## src/rtl/pmem_pkg.sv

```systemverilog
// Shared types and default geometry for the streaming-loaded program memory.
package pmem_pkg;

  localparam int unsigned DATA_W_DEF = 12;
  localparam int unsigned ADDR_W_DEF = 8;

  typedef enum logic [1:0] {
    IDLE = 2'd0,
    LOAD = 2'd1,
    DONE = 2'd2
  } state_e;

endpackage

```

## src/rtl/pmem_array.sv

```systemverilog
// DEPTH x DATA_W storage: one synchronous write port, one synchronous read port.
module pmem_array #(
  parameter int unsigned DATA_W = 12,
  parameter int unsigned ADDR_W = 8
) (
  input  logic              clk,
  input  logic              we,
  input  logic [ADDR_W-1:0] waddr,
  input  logic [DATA_W-1:0] wdata,
  input  logic              re,
  input  logic [ADDR_W-1:0] raddr,
  output logic [DATA_W-1:0] rdata
);

  localparam int unsigned DEPTH = 2 ** ADDR_W;

  logic [DATA_W-1:0] mem_q [DEPTH];
  logic [DATA_W-1:0] rdata_q;

  // Contents and read register are intentionally not reset.
  always_ff @(posedge clk) begin
    if (we) begin
      mem_q[waddr] <= wdata;
    end
    if (re) begin
      rdata_q <= mem_q[raddr];
    end
  end

  assign rdata = rdata_q;

endmodule

```

## src/rtl/pmem_stream_loader.sv

```systemverilog
// Program memory with a valid/ready burst loader, XOR burst checksum and a
// registered fetch port that is blocked while a burst is in progress.
module pmem_stream_loader
  import pmem_pkg::*;
#(
  parameter int unsigned DATA_W = DATA_W_DEF,
  parameter int unsigned ADDR_W = ADDR_W_DEF
) (
  input  logic              clk,
  input  logic              rst_n,
  input  logic              en,
  input  logic [ADDR_W-1:0] addr,
  output logic [DATA_W-1:0] instr,
  output logic              instr_valid,
  input  logic              load_start,
  input  logic [ADDR_W-1:0] load_base,
  input  logic [ADDR_W:0]   load_count,
  input  logic              load_abort,
  input  logic              load_valid,
  input  logic [DATA_W-1:0] load_data,
  output logic              load_ready,
  output logic              load_busy,
  output logic              load_done,
  output logic [DATA_W-1:0] load_csum
);

  localparam logic [ADDR_W:0]   REM_ONE = {{ADDR_W{1'b0}}, 1'b1};
  localparam logic [ADDR_W-1:0] PTR_ONE = {{(ADDR_W-1){1'b0}}, 1'b1};

  state_e            state_q, state_d;
  logic [ADDR_W-1:0] ptr_q, ptr_d;
  logic [ADDR_W:0]   rem_q, rem_d;
  logic [DATA_W-1:0] acc_q, acc_d;
  logic [DATA_W-1:0] csum_q, csum_d;
  logic              valid_q, valid_d;

  logic              mem_we;
  logic              fetch_re;
  logic [DATA_W-1:0] rdata;

  always_ff @(posedge clk or negedge rst_n) begin
    if (!rst_n) begin
      state_q <= IDLE;
      ptr_q   <= '0;
      rem_q   <= '0;
      acc_q   <= '0;
      csum_q  <= '0;
      valid_q <= 1'b0;
    end else begin
      state_q <= state_d;
      ptr_q   <= ptr_d;
      rem_q   <= rem_d;
      acc_q   <= acc_d;
      csum_q  <= csum_d;
      valid_q <= valid_d;
    end
  end

  // The checksum is published on entry to DONE so it is already valid
  // while load_done is high, and then holds until the next completed burst.
  always_comb begin
    state_d = state_q;
    ptr_d   = ptr_q;
    rem_d   = rem_q;
    acc_d   = acc_q;
    csum_d  = csum_q;
    mem_we  = 1'b0;
    unique case (state_q)
      IDLE: begin
        if (load_start) begin
          ptr_d = load_base;
          rem_d = load_count;
          acc_d = '0;
          if (load_count == '0) begin
            csum_d  = '0;
            state_d = DONE;
          end else begin
            state_d = LOAD;
          end
        end
      end
      LOAD: begin
        if (load_abort) begin
          state_d = IDLE;
        end else if (load_valid) begin
          mem_we = 1'b1;
          ptr_d  = ptr_q + PTR_ONE;
          rem_d  = rem_q - REM_ONE;
          acc_d  = acc_q ^ load_data;
          if (rem_q == REM_ONE) begin
            csum_d  = acc_q ^ load_data;
            state_d = DONE;
          end
        end
      end
      DONE: begin
        state_d = IDLE;
      end
      default: begin
        state_d = IDLE;
      end
    endcase
  end

  assign load_ready = (state_q == LOAD);
  assign load_busy  = (state_q != IDLE);
  assign load_done  = (state_q == DONE);
  assign load_csum  = csum_q;

  assign fetch_re = en & ~load_busy;
  assign valid_d  = fetch_re;

  // The read register only updates on a fetch; gating with the valid flag
  // yields the required zero output on non-fetch cycles and after reset.
  assign instr       = valid_q ? rdata : '0;
  assign instr_valid = valid_q;

  pmem_array #(
    .DATA_W(DATA_W),
    .ADDR_W(ADDR_W)
  ) u_array (
    .clk   (clk),
    .we    (mem_we),
    .waddr (ptr_q),
    .wdata (load_data),
    .re    (fetch_re),
    .raddr (addr),
    .rdata (rdata)
  );

endmodule

```

## config.mk

```make
export PLATFORM = asap7
export DESIGN_NAME = pmem_stream_loader
export DESIGN_NICKNAME = d
export VERILOG_FILES = /design/src/rtl/pmem_pkg.sv /design/src/rtl/pmem_array.sv /design/src/rtl/pmem_stream_loader.sv
export SDC_FILE = /design/constraint.sdc
export NUM_CORES = 2
export LEC_CHECK = 0
export BUFFER_PORTS_ARGS = -buffer_cell BUFx2_ASAP7_75t_R
export CAP_MARGIN = 20
export CORE_AREA = 1.5 1.5 59.5 59.7
export CORNER = BC
export CTS_CLUSTER_SIZE = 40
export DETAILED_ROUTE_END_ITERATION = 10
export DIE_AREA = 0 0 61 61.2
export PLACE_DENSITY = 0.83
export SLEW_MARGIN = 25
export SYNTH_ARGS = -nofsm -noshare
export SYNTH_HDL_FRONTEND = slang
export SYNTH_SLANG_ARGS = --single-unit
```

## constraint.sdc

```tcl
# times in ps, capacitances in fF
create_clock -name clk -period 322 [get_ports clk]
set_input_delay 48.3 -clock clk [delete_from_list [all_inputs] [get_ports clk]]
set_output_delay 48.3 -clock clk [all_outputs]
set_load 2 [all_outputs]
```

## asap7_excerpts/config.mk

```make
# From asap7/config.mk (excerpt)
# A value set with ?= is a default, which the design's own settings replace.
export DONT_USE_CELLS          = *x1p*_ASAP7* *xp*_ASAP7*
export DONT_USE_CELLS          += SDF* ICG*
export IO_PLACER_H             ?= M4
export IO_PLACER_V             ?= M5
export PLACE_DENSITY ?= 0.60
export MIN_ROUTING_LAYER       ?= M2
export MIN_CLK_ROUTING_LAYER   ?= M4
export MAX_ROUTING_LAYER       ?= M7
```

## asap7_excerpts/tech.lef

```lef
# From asap7/lef/asap7_tech_1x_201209.lef (excerpt)
LAYER M2
  TYPE ROUTING ;
  DIRECTION HORIZONTAL ;
  WIDTH 0.018 ;
  PITCH 0.045 0.036 ;
END M2
LAYER M3
  TYPE ROUTING ;
  DIRECTION VERTICAL ;
  PITCH 0.036 ;
  WIDTH 0.018 ;
END M3
LAYER M4
  TYPE ROUTING ;
  DIRECTION HORIZONTAL ;
  PITCH 0.048 ;
  WIDTH 0.024 ;
END M4
LAYER M5
  TYPE ROUTING ;
  DIRECTION VERTICAL ;
  PITCH 0.048 ;
  WIDTH 0.024 ;
END M5
LAYER M6
  TYPE ROUTING ;
  DIRECTION HORIZONTAL ;
  PITCH 0.064 ;
  WIDTH 0.032 ;
END M6
LAYER M7
  TYPE ROUTING ;
  DIRECTION VERTICAL ;
  PITCH 0.064 ;
  WIDTH 0.032 ;
  TYPE ROUTING ;
  DIRECTION VERTICAL ;
END M7
# From asap7/lef/asap7sc7p5t_28_R_1x_220121a.lef (excerpt)
SITE asap7sc7p5t
  CLASS CORE ;
  SIZE 0.054 BY 0.270 ;
END asap7sc7p5t
```

## asap7_excerpts/setRC.tcl

```tcl
# From asap7/setRC.tcl (excerpt)
# Resistance in kohm and capacitance in fF, per um of wire. Final timing uses extracted values instead.
set_layer_rc -layer M2 -resistance 4.62311E-02 -capacitance 1.84542E-01
set_layer_rc -layer M3 -resistance 3.63251E-02 -capacitance 1.53955E-01
set_layer_rc -layer M4 -resistance 2.03083E-02 -capacitance 1.89434E-01
set_layer_rc -layer M5 -resistance 1.93005E-02 -capacitance 1.71593E-01
set_layer_rc -layer M6 -resistance 1.18619E-02 -capacitance 1.76146E-01
set_layer_rc -layer M7 -resistance 1.25311E-02 -capacitance 1.47030E-01
set_wire_rc -signal -resistance 3.23151E-02 -capacitance 1.73323E-01
set_wire_rc -clock -resistance 5.13971E-02 -capacitance 1.44549E-01
```

## asap7_excerpts/cells.lib

```liberty
/* Excerpt of the cell library that the flow read, with its values unchanged. Cells: for some kinds
   of gate, the type with the most total area after synthesis. Some cells of the worst setup path
   after synthesis are included. Delay tables are given for some arcs of that path. Of an arc's
   conditions, only those that set its delay on the path are kept. All files have the units and
   conditions of the first. Other cells, attributes and tables are omitted. */
/* asap7/lib/NLDM/asap7sc7p5t_AO_RVT_FF_nldm_211120.lib.gz */
library (asap7sc7p5t_AO_RVT_FF_nldm_211120) {
  delay_model : table_lookup;
  capacitive_load_unit (1,ff);
  leakage_power_unit : "1pW";
  time_unit : "1ps";
  voltage_unit : "1V";
  nom_temperature : 0;
  nom_voltage : 0.77;
  operating_conditions (PVT_0P77V_0C) {
    process : 1;
    temperature : 0;
    voltage : 0.77;
  }
  lu_table_template (delay_template_7x7_x1) {
    variable_1 : input_net_transition;
    variable_2 : total_output_net_capacitance;
  }
  cell (AO21x1_ASAP7_75t_R) {
    area : 0.08748;
    leakage_power () {
      value : 82.0151;
    }
    pin (Y) {
      direction : output;
      function : "(A1 * A2) + (B)";
      max_capacitance : 46.08;
    }
    pin (A1) {
      direction : input;
      capacitance : 0.620008;
      rise_capacitance : 0.620008;
      fall_capacitance : 0.611597;
    }
    pin (A2) {
      direction : input;
      capacitance : 0.634173;
      rise_capacitance : 0.634173;
      fall_capacitance : 0.634001;
    }
    pin (B) {
      direction : input;
      capacitance : 0.634463;
      rise_capacitance : 0.626818;
      fall_capacitance : 0.634463;
    }
  }
  cell (AOI211x1_ASAP7_75t_R) {
    area : 0.17496;
    pin (Y) {
      direction : output;
      function : "(!A1 * !B * !C) + (!A2 * !B * !C)";
      max_capacitance : 46.08;
      timing () {
        related_pin : "C";
        timing_sense : negative_unate;
        timing_type : combinational;
        when : "(!A1 * A2 * !B)";
        cell_fall (delay_template_7x7_x1) {
          index_1 ("5, 10, 20, 40, 80, 160, 320");
          index_2 ("0.72, 1.44, 2.88, 5.76, 11.52, 23.04, 46.08");
          values ( \
            "5.91974, 7.70586, 11.1809, 17.9548, 31.2752, 57.9034, 111.116", \
            "7.34189, 9.24734, 12.6983, 19.5069, 32.8866, 59.4755, 112.73", \
            "9.2565, 11.7514, 15.8443, 22.7371, 36.0375, 62.5882, 115.704", \
            "11.756, 15.0769, 20.4649, 28.8165, 42.3851, 68.9873, 122.074", \
            "14.9784, 19.3824, 26.5293, 37.6403, 54.6691, 82.1073, 134.761", \
            "19.1401, 24.8766, 34.3059, 49.1067, 71.6485, 106.541, 161.153", \
            "24.0167, 31.6425, 44.0123, 63.6113, 93.5667, 139.654, 209.529" \
          );
        }
      }
    }
    pin (A1) {
      direction : input;
      capacitance : 0.91577;
      rise_capacitance : 0.9071;
      fall_capacitance : 0.91577;
    }
    pin (A2) {
      direction : input;
      capacitance : 0.997;
      rise_capacitance : 0.981187;
      fall_capacitance : 0.997;
    }
    pin (B) {
      direction : input;
      capacitance : 0.975073;
      rise_capacitance : 0.958762;
      fall_capacitance : 0.975073;
    }
    pin (C) {
      direction : input;
      capacitance : 1.05968;
      rise_capacitance : 1.05968;
      fall_capacitance : 1.05803;
    }
  }
}
/* asap7/lib/NLDM/asap7sc7p5t_SIMPLE_RVT_FF_nldm_211120.lib.gz */
library (asap7sc7p5t_SIMPLE_RVT_FF_nldm_250407) {
  lu_table_template (delay_template_7x7) {
    variable_1 : input_net_transition;
    variable_2 : total_output_net_capacitance;
  }
  cell (AND2x2_ASAP7_75t_R) {
    area : 0.08748;
    pin (Y) {
      direction : output;
      function : "(A * B)";
      max_capacitance : 92.16;
      timing () {
        related_pin : "B";
        timing_sense : positive_unate;
        timing_type : combinational;
        cell_fall (delay_template_7x7) {
          index_1 ("5, 10, 20, 40, 80, 160, 320");
          index_2 ("1.44, 2.88, 5.76, 11.52, 23.04, 46.08, 92.16");
          values ( \
            "13.9294, 16.1726, 19.993, 26.9498, 40.448, 67.2566, 120.767", \
            "15.5715, 17.8149, 21.6388, 28.6146, 42.1023, 68.8939, 122.448", \
            "18.7696, 20.9977, 24.8384, 31.8057, 45.2973, 72.1149, 125.675", \
            "23.5796, 25.9486, 29.8863, 36.932, 50.426, 77.243, 130.764", \
            "30.38, 32.9329, 37.0757, 44.2087, 57.7727, 84.57, 138.107", \
            "40.1348, 43.0062, 47.404, 54.7516, 68.3536, 95.1079, 148.678", \
            "54.5025, 57.6843, 62.6229, 70.5026, 84.3015, 110.899, 164.382" \
          );
        }
      }
    }
    pin (A) {
      direction : input;
      capacitance : 0.565527;
      rise_capacitance : 0.565527;
      fall_capacitance : 0.554236;
    }
    pin (B) {
      direction : input;
      capacitance : 0.577011;
      rise_capacitance : 0.576139;
      fall_capacitance : 0.577011;
    }
  }
  cell (NOR2x1_ASAP7_75t_R) {
    area : 0.08748;
    cell_leakage_power : 45.8729;
    leakage_power () {
      value : 45.8729;
    }
    pin (Y) {
      direction : output;
      function : "(!A * !B)";
      max_capacitance : 46.08;
    }
    pin (A) {
      direction : input;
      capacitance : 1.08944;
      rise_capacitance : 1.05275;
      fall_capacitance : 1.08944;
    }
    pin (B) {
      direction : input;
      capacitance : 1.10419;
      rise_capacitance : 1.10419;
      fall_capacitance : 1.10223;
    }
  }
  cell (OR4x1_ASAP7_75t_R) {
    area : 0.10206;
    pin (Y) {
      direction : output;
      function : "(A) + (B) + (C) + (D)";
      max_capacitance : 46.08;
      timing () {
        related_pin : "B";
        timing_sense : positive_unate;
        timing_type : combinational;
        cell_fall (delay_template_7x7) {
          index_1 ("5, 10, 20, 40, 80, 160, 320");
          index_2 ("0.72, 1.44, 2.88, 5.76, 11.52, 23.04, 46.08");
          values ( \
            "23.7375, 26.6206, 31.3224, 39.2383, 53.3601, 80.29, 133.599", \
            "24.6858, 27.5613, 32.2623, 40.1823, 54.3012, 81.2437, 134.549", \
            "26.8262, 29.6945, 34.3977, 42.3257, 56.4516, 83.3903, 136.705", \
            "30.6761, 33.656, 38.4304, 46.4657, 60.6175, 87.5741, 140.866", \
            "36.7553, 39.7957, 44.6894, 52.8877, 67.3359, 94.4555, 147.783", \
            "47.0093, 50.2154, 55.2873, 63.6032, 78.1147, 105.36, 159.013", \
            "63.9752, 67.4709, 72.9623, 81.5975, 96.3486, 123.581, 177.147" \
          );
        }
      }
    }
    pin (A) {
      direction : input;
      capacitance : 0.65693;
      rise_capacitance : 0.65693;
      fall_capacitance : 0.65538;
    }
    pin (B) {
      direction : input;
      capacitance : 0.613645;
      rise_capacitance : 0.602144;
      fall_capacitance : 0.613645;
    }
    pin (C) {
      direction : input;
      capacitance : 0.612334;
      rise_capacitance : 0.599666;
      fall_capacitance : 0.612334;
    }
    pin (D) {
      direction : input;
      capacitance : 0.630443;
      rise_capacitance : 0.61667;
      fall_capacitance : 0.630443;
    }
  }
}
/* asap7/lib/NLDM/asap7sc7p5t_SEQ_RVT_FF_nldm_220123.lib */
library (asap7sc7p5t_SEQ_RVT_FF_nldm_220123) {
  cell (DFFHQNx1_ASAP7_75t_R) {
    area : 0.2916;
    leakage_power () {
      value : 150.698;
    }
    pin (QN) {
      direction : output;
      function : "IQN";
      max_capacitance : 46.08;
    }
    pin (CLK) {
      direction : input;
      capacitance : 0.52201;
      rise_capacitance : 0.517449;
      fall_capacitance : 0.52201;
    }
    pin (D) {
      direction : input;
      capacitance : 0.62135;
      rise_capacitance : 0.62135;
      fall_capacitance : 0.619256;
    }
    ff (IQN,IQNN) {
      clocked_on : "CLK";
      next_state : "!D";
    }
  }
}
```

# --- Word level (Yosys, flattened, before mapping) ---
# Memory sizes are Yosys's and may differ from the RTL's. A register that Yosys moved wholly into a read port is not among the register bits.
# Index checks and enable logic that the tools add are counted.
totals:
  reg_bits: 44
  ramBits: 3072
  input_bits: 43
  output_inout_bits: 28
  n_memories: 1
memory_table:
  columns: ["memory", "depth", "word_bits", "rd", "rd_clocked_by_memory_dff", "wr", "line", "text"]
  rows:
  - ["u_array.mem_q", 256, 12, 1, 1, 1, "pmem_array.sv:17", "logic [DATA_W-1:0] mem_q [DEPTH];"]
op_classes:
  add_sub_neg: 2
  eq_ne: 10
  n_mux: 30
  bitwise: 3
  reduce_logical: 7
op_table:
  columns: ["cell", "count"]
  rows:
  - ["$mux 12", 9]
  - ["$pmux 12 s2", 2]
  - ["$mux 9", 3]
  - ["$mux 8", 3]
  - ["$pmux 9 s2", 1]
  - ["$pmux 8 s2", 1]
  - ["$xor 12x12->12", 1]
  - ["$mux 2", 5]
  - ["$eq 9x1->1 const B", 1]
  - ["$logic_not 9->1", 1]
  - ["$sub 9x1->9 const B", 1]
  - ["$add 8x1->8 const B", 1]
  - ["$ne 2x2->1 const B", 4]
  - ["$reduce_and 6->1", 1]
  - ["$mux 1", 5]
  - ["$pmux 2 s2", 1]
  - ["$reduce_and 4->1", 1]
  - ["$reduce_bool 2->1", 2]
  - ["$ne 3x2->1 const B", 1]
  - ["$ne 3x3->1 const B", 1]
  - ["$reduce_and 3->1", 1]
  - ["$eq 2x1->1 const B", 1]
  - ["$eq 2x2->1 const B", 1]
  - ["$logic_not 2->1", 1]
  - ["3 further kinds", 3]

# --- Logic depth before layout (Yosys ltp) ---
logic_depth:
  depth_word: 5
  ltp_mapped: 14
  depth_no_buf: 9

# --- Hierarchy ---
# A second synthesis with hierarchy kept.
hier_totals:
  cells_unflattened: 16293
  hier_area_um2: 2108.312
by_module_without_submodules:
  columns: ["mod", "n_inst", "cells_per_inst", "area_per_inst_um2"]
  rows:
  - ["pmem_array", 1, 15974, 2063.989]
  - ["pmem_stream_loader", 1, 319, 44.323]

# --- Least setup slack after synthesis ---
# Ideal clock, no wire load.
synth_path:
  path_type: "input to register"
  from: "input addr[2]"
  to: "register u_array.rdata_q[2] (netlist: u_array.rdata[2]) (read register of u_array.mem_q)"
  setup_ps: 10.1
  arrival_ps: 272.9
  required_time_ps: 311.9
  setup_slack_ps: 39.0
  path_stages: 11
  n_path_buf: 4
  path_cell_list: "BUFx3 -> INVx3 -> BUFx2 -> BUFx2 -> BUFx2 -> AOI211x1 -> OA221x2 -> AO21x1 -> AND2x2 -> OR4x1 -> OA211x2"
synth_lines:
  columns: ["element", "line", "text"]
  rows:
  - ["start, declared", "pmem_stream_loader.sv:12", "input logic [ADDR_W-1:0] addr,"]
  - ["end, declared", "pmem_array.sv:18", "logic [DATA_W-1:0] rdata_q;"]

# --- Final worst setup path ---
layout_path:
  from: "register state_q[0]"
  to: "memory u_array.mem_q[155][10]"
layout_via:
  elab_chain_len: 4
layout_lines:
  columns: ["element", "line", "text"]
  rows:
  - ["start, declared", "pmem_stream_loader.sv:30", "state_e state_q, state_d;"]
  - ["start signal, assigned", "pmem_stream_loader.sv:50", "state_q <= state_d;"]
  - ["$eq 2x1->1", "pmem_stream_loader.sv:68", "unique case (state_q)"]
  - ["$mux 1", "pmem_stream_loader.sv:68", null]
  - ["$mux 1", "pmem_array.sv:22", "if (we) begin"]
  - ["$mux 1 (not written as such)", "pmem_array.sv:23", "mem_q[waddr] <= wdata;"]
  - ["end, declared", "pmem_array.sv:17", null]
# Every way passes these cells.

# --- The excerpt's cells in the synthesized netlist ---
synth_cell_usage:
  columns: ["cell", "count", "area_um2"]
  rows:
  - ["DFFHQNx1", 3084, 899.294]
  - ["AO21x1", 3539, 309.592]
  - ["NOR2x1", 3142, 274.862]
  - ["AOI211x1", 306, 53.538]
  - ["AND2x2", 444, 38.841]
  - ["OR4x1", 119, 12.145]
  - ["types not in the excerpt (36)", 5434, 518.917]
  - ["total", 16068, 2107.189]

# --- Slew, load and delay along the worst setup path after synthesis ---
# Ideal clock, no wire load.
synth_path_start:
  path_type: "input to register"
  input_arrival_ps: 48.3
synth_path_arcs:
  columns: ["cell", "arc", "edge_in_out", "input_slew_ps", "output_load_fF", "arc_delay_ps"]
  rows:
  - ["BUFx3", "A->Y", "fall->fall", 0.0, 7.08, 16.0]
  - ["INVx3", "A->Y", "fall->rise", 14.9, 3.89, 9.4]
  - ["BUFx2", "A->Y", "rise->rise", 11.7, 6.08, 21.7]
  - ["BUFx2", "A->Y", "rise->rise", 20.9, 10.11, 29.5]
  - ["BUFx2", "A->Y", "rise->rise", 32.9, 10.16, 31.9]
  - ["AOI211x1", "C->Y", "rise->fall", 33.2, 0.95, 11.9]
  - ["OA221x2", "A1->Y", "fall->fall", 19.7, 0.63, 28.0]
  - ["AO21x1", "B->Y", "fall->fall", 8.0, 0.58, 15.2]
  - ["AND2x2", "B->Y", "fall->fall", 6.8, 0.61, 13.2]
  - ["OR4x1", "B->Y", "fall->fall", 5.7, 0.43, 22.7]
  - ["OA211x2", "B->Y", "fall->fall", 8.4, 0.62, 25.0]
synth_path_end:
  arrival_ps: 272.9
  required_time_ps: 311.9
  setup_slack_ps: 39.0

==> reports/metrics.csv <==
metric;value;unit
CTS H-tree depth;4;
overflow left after global routing;0;
DRC;0;
Num CTS Buffers;161;
Root Buffer;BUFx16f;
Final nets;15940;
fin util;0.6601;
ratio of final minimum period to clock period;0.9864;
Placed Cells;16237;
Peak supply drop;10.78;mV
sequential power share;0.486;
vias per cell;8.722;
Inserted Diodes;0;
clock slew at reported path FFs;16;ps
cell area after synthesis;0.002107;mm²
Slew @ Worst Pin;209.4;ps
I/O Pins;71;
fin. max-slew vios;0;
GRT Util Overall;0.1587;
post-synth top area cell;DFFHQNx1;
maxcap violations;0;
initial cell density of the core;0.6265;
hpwl dp;34320;µm
Crit Path Class;register to register;
CP startpoint;state_q[0];
Post-Layout Cell Count;16672;
Yosys Warn Count;1;
vias in the first global route;125292;
# setup viols final;0;
fin crit period;317.6;ps
Switching Share;0.2625;
fraction of registers with async set/reset;0.01407;
CTS sink count;3128;
area grow syn2layout;5.362;%
Setup WS pre-CTS;-68.15;ps
largest net degree at the start of global routing;60;
most common cell in the netlist;AO21x1;
RSZ-0062 raised after global routing;false;
Post-synth top cells;3539 x AO21x1, 3142 x NOR2x1, 3084 x DFFHQNx1;
Pwr Density;19710;mW/mm²
sequential fraction of the synthesis area;0.4347;
final WL;51610;µm
CORE AREA;0.003364;mm²
crit start category;register;
worst skew pair latency;103;ps
Post-Syn Instances;16068;
Netlist cell types;42;
Int Pwr;32.28;mW
fin area;0.002220;mm²
prevailing post-synth register cell;DFFHQNx1;
DR vias;145420;
min-delay worst type;input pin to register;
DP Area;0.002117;mm²
CP Max Fanout;24;
Logic pwr share;0.205;
Initial DRC Count;4353;
share of layout cells above drive strength 1;0.2305;
Slew HR;0.3456;
top cell type's share of synthesized area;0.4268;
worst setup margin;4.390;ps
P_sw;11.49;mW
clock tree buffer depth;4;
dominant cells by area after synthesis;DFFHQNx1 43%, AO21x1 15%, NOR2x1 13%;
gpl congestion;0.6230;
syn avg cell area;0.1311;µm²
clock skew;10.77;ps
Crit path arrival time;412;ps
status;completed;
Design Power;43.77;mW
clock share of power;0.309;
worst r2r src;state_q[0];
CP endpoint kind;register;
global-route wire length before repair;75140;µm
Leak;1454;nW
flops & latches, synth;3128;
Die X;61;µm
CP required;417;ps
full die area;0.003733;mm²
CTS tree;done;
Post-DRT Antenna Nets;0;
Avg WL per Cell;3.096;µm
drt pass-1 iters;7;
Worst Hold Launch;load_data[9];
Hold Fails Final Rpt;0;
Die Height;61.20;µm
cell row count;215;
FMAX;3149;MHz
I/O Buffers;70;
==> what timing repair did <==
action | in CTS | in global routing
setup endpoints to repair | 1 | 189
gates resized for setup | 0 | 6
setup buffers | 1 | 1
endpoints found under the hold margin | 402 | 0
hold buffers | 142 | 0
==> layout make-up <==
cell class | count | area [µm²]
tap | 647 | 18.87
clock buffer | 244 | 86.40
clock inverter | 47 | 5.642
inverter | 535 | 23.75
timing repair buffer | 1207 | 127.0
tie | 44 | 1.925
fill | 16017 | 1143
multi-input combinational | 10820 | 1041
sequential | 3128 | 916.0
==> per-layer routing <==
metal	GRT usage	routed length, µm	up-vias
M1	-	-	53750
M2	0.3775	16740	79115
M3	0.3223	24720	11598
M4	0.04465	8563	889
M5	0.02793	1416	62
M6	0.002315	157	6
M7	0.0003821	14	-
==> cells in the final DEF, fill, tap and decap left out, types with 35 or more instances in the layout <==
cell type    Yosys  layout
AND2x2         444     442
AND2x4          64      64
AND3x1          97      95
AO21x1        3539    3539
AO221x1        110     110
AO32x1          35      35
AO33x2          92      92
AOI211x1       306     306
BUFx2         1274     208
BUFx24           0     165
BUFx3          175     595
BUFx6f         112     401
DFFASRHQNx1     44      44
DFFHQNx1      3084    3084
INVx1          530     528
NAND2x1        873     873
NOR2x1        3142    3141
OA211x2        820     820
OA221x2         48      48
OA33x2          86      86
OAI21x1        306     306
OR2x2          582     582
OR3x1           57      57
OR4x1          119     119
TIEHIx1          1      44
==> kinds of logic after synthesis <==
group | after synthesis | synth area share
AOI/OAI and AO/OA | 5415 | 0.2661
buffers and inverters | 2119 | 0.07159
xor gates and xnor gates | 12 | 0.0009133
DFF | 3128 | 0.4347
other | 1 | 0.00002076
and+or+nand+nor | 5393 | 0.2267
==> flip-flops by register name, summed over array words and instances (netlist names) <==
| name | cells |
|---|---|
| ptr_q | 8 |
| u_array.rdata | 12 |
| load_csum | 12 |
| state_q | 2 |
| u_array.mem_q | 3072 |
| acc_q | 12 |
| rem_q | 9 |
| instr_valid | 1 |
==> worst max-delay path, stage by stage (launching register included) <==
cell         delay (ps)
DFFASRHQNx1          48
INVx2                16
NAND2x2              10
INVx2                 7
AND3x2               29
BUFx3                20
AND3x1               26
AND3x1               22
BUFx6f               15
AND2x2               54
NOR2x1               16
AO21x1               18
==> final timing paths <==
kind	endpoint	depth (start not counted)	slack, ps
max reg2reg	u_array.mem_q[155][10]	11	4
max	u_array.mem_q[155][10]	11	4
min	u_array.mem_q[109][9]	3	22
max in group asynchronous	ptr_q[7]	6	233
min in group asynchronous	acc_q[5]	6	24
min reg2reg	u_array.mem_q[70][2]	2	46
==> power by group through the flow <==
stage	clock network (mW)	logic, mW	registers, mW
finish	13.5	8.96	21.3
global route	13.9	9.27	21.4
CTS	13.5	8.86	21.3
detailed placement	0	8.66	21.8
global placement	0	8.55	21.8
floorplan	0	7.56	21.6
==> per-stage QoR <==
| stage | TNS, ps | hold slack [ps] |
|---|---|---|
| finish | 0 | 22.49 |
| global route | 0 | 13.56 |
| CTS | 0 | 0.7263 |
| detailed placement | -662.8 | 40.47 |
| global placement | -678.8 | 39.88 |
| floorplan | 0 | 31.40 |
Note: power is estimated with default switching activity, not from simulation.
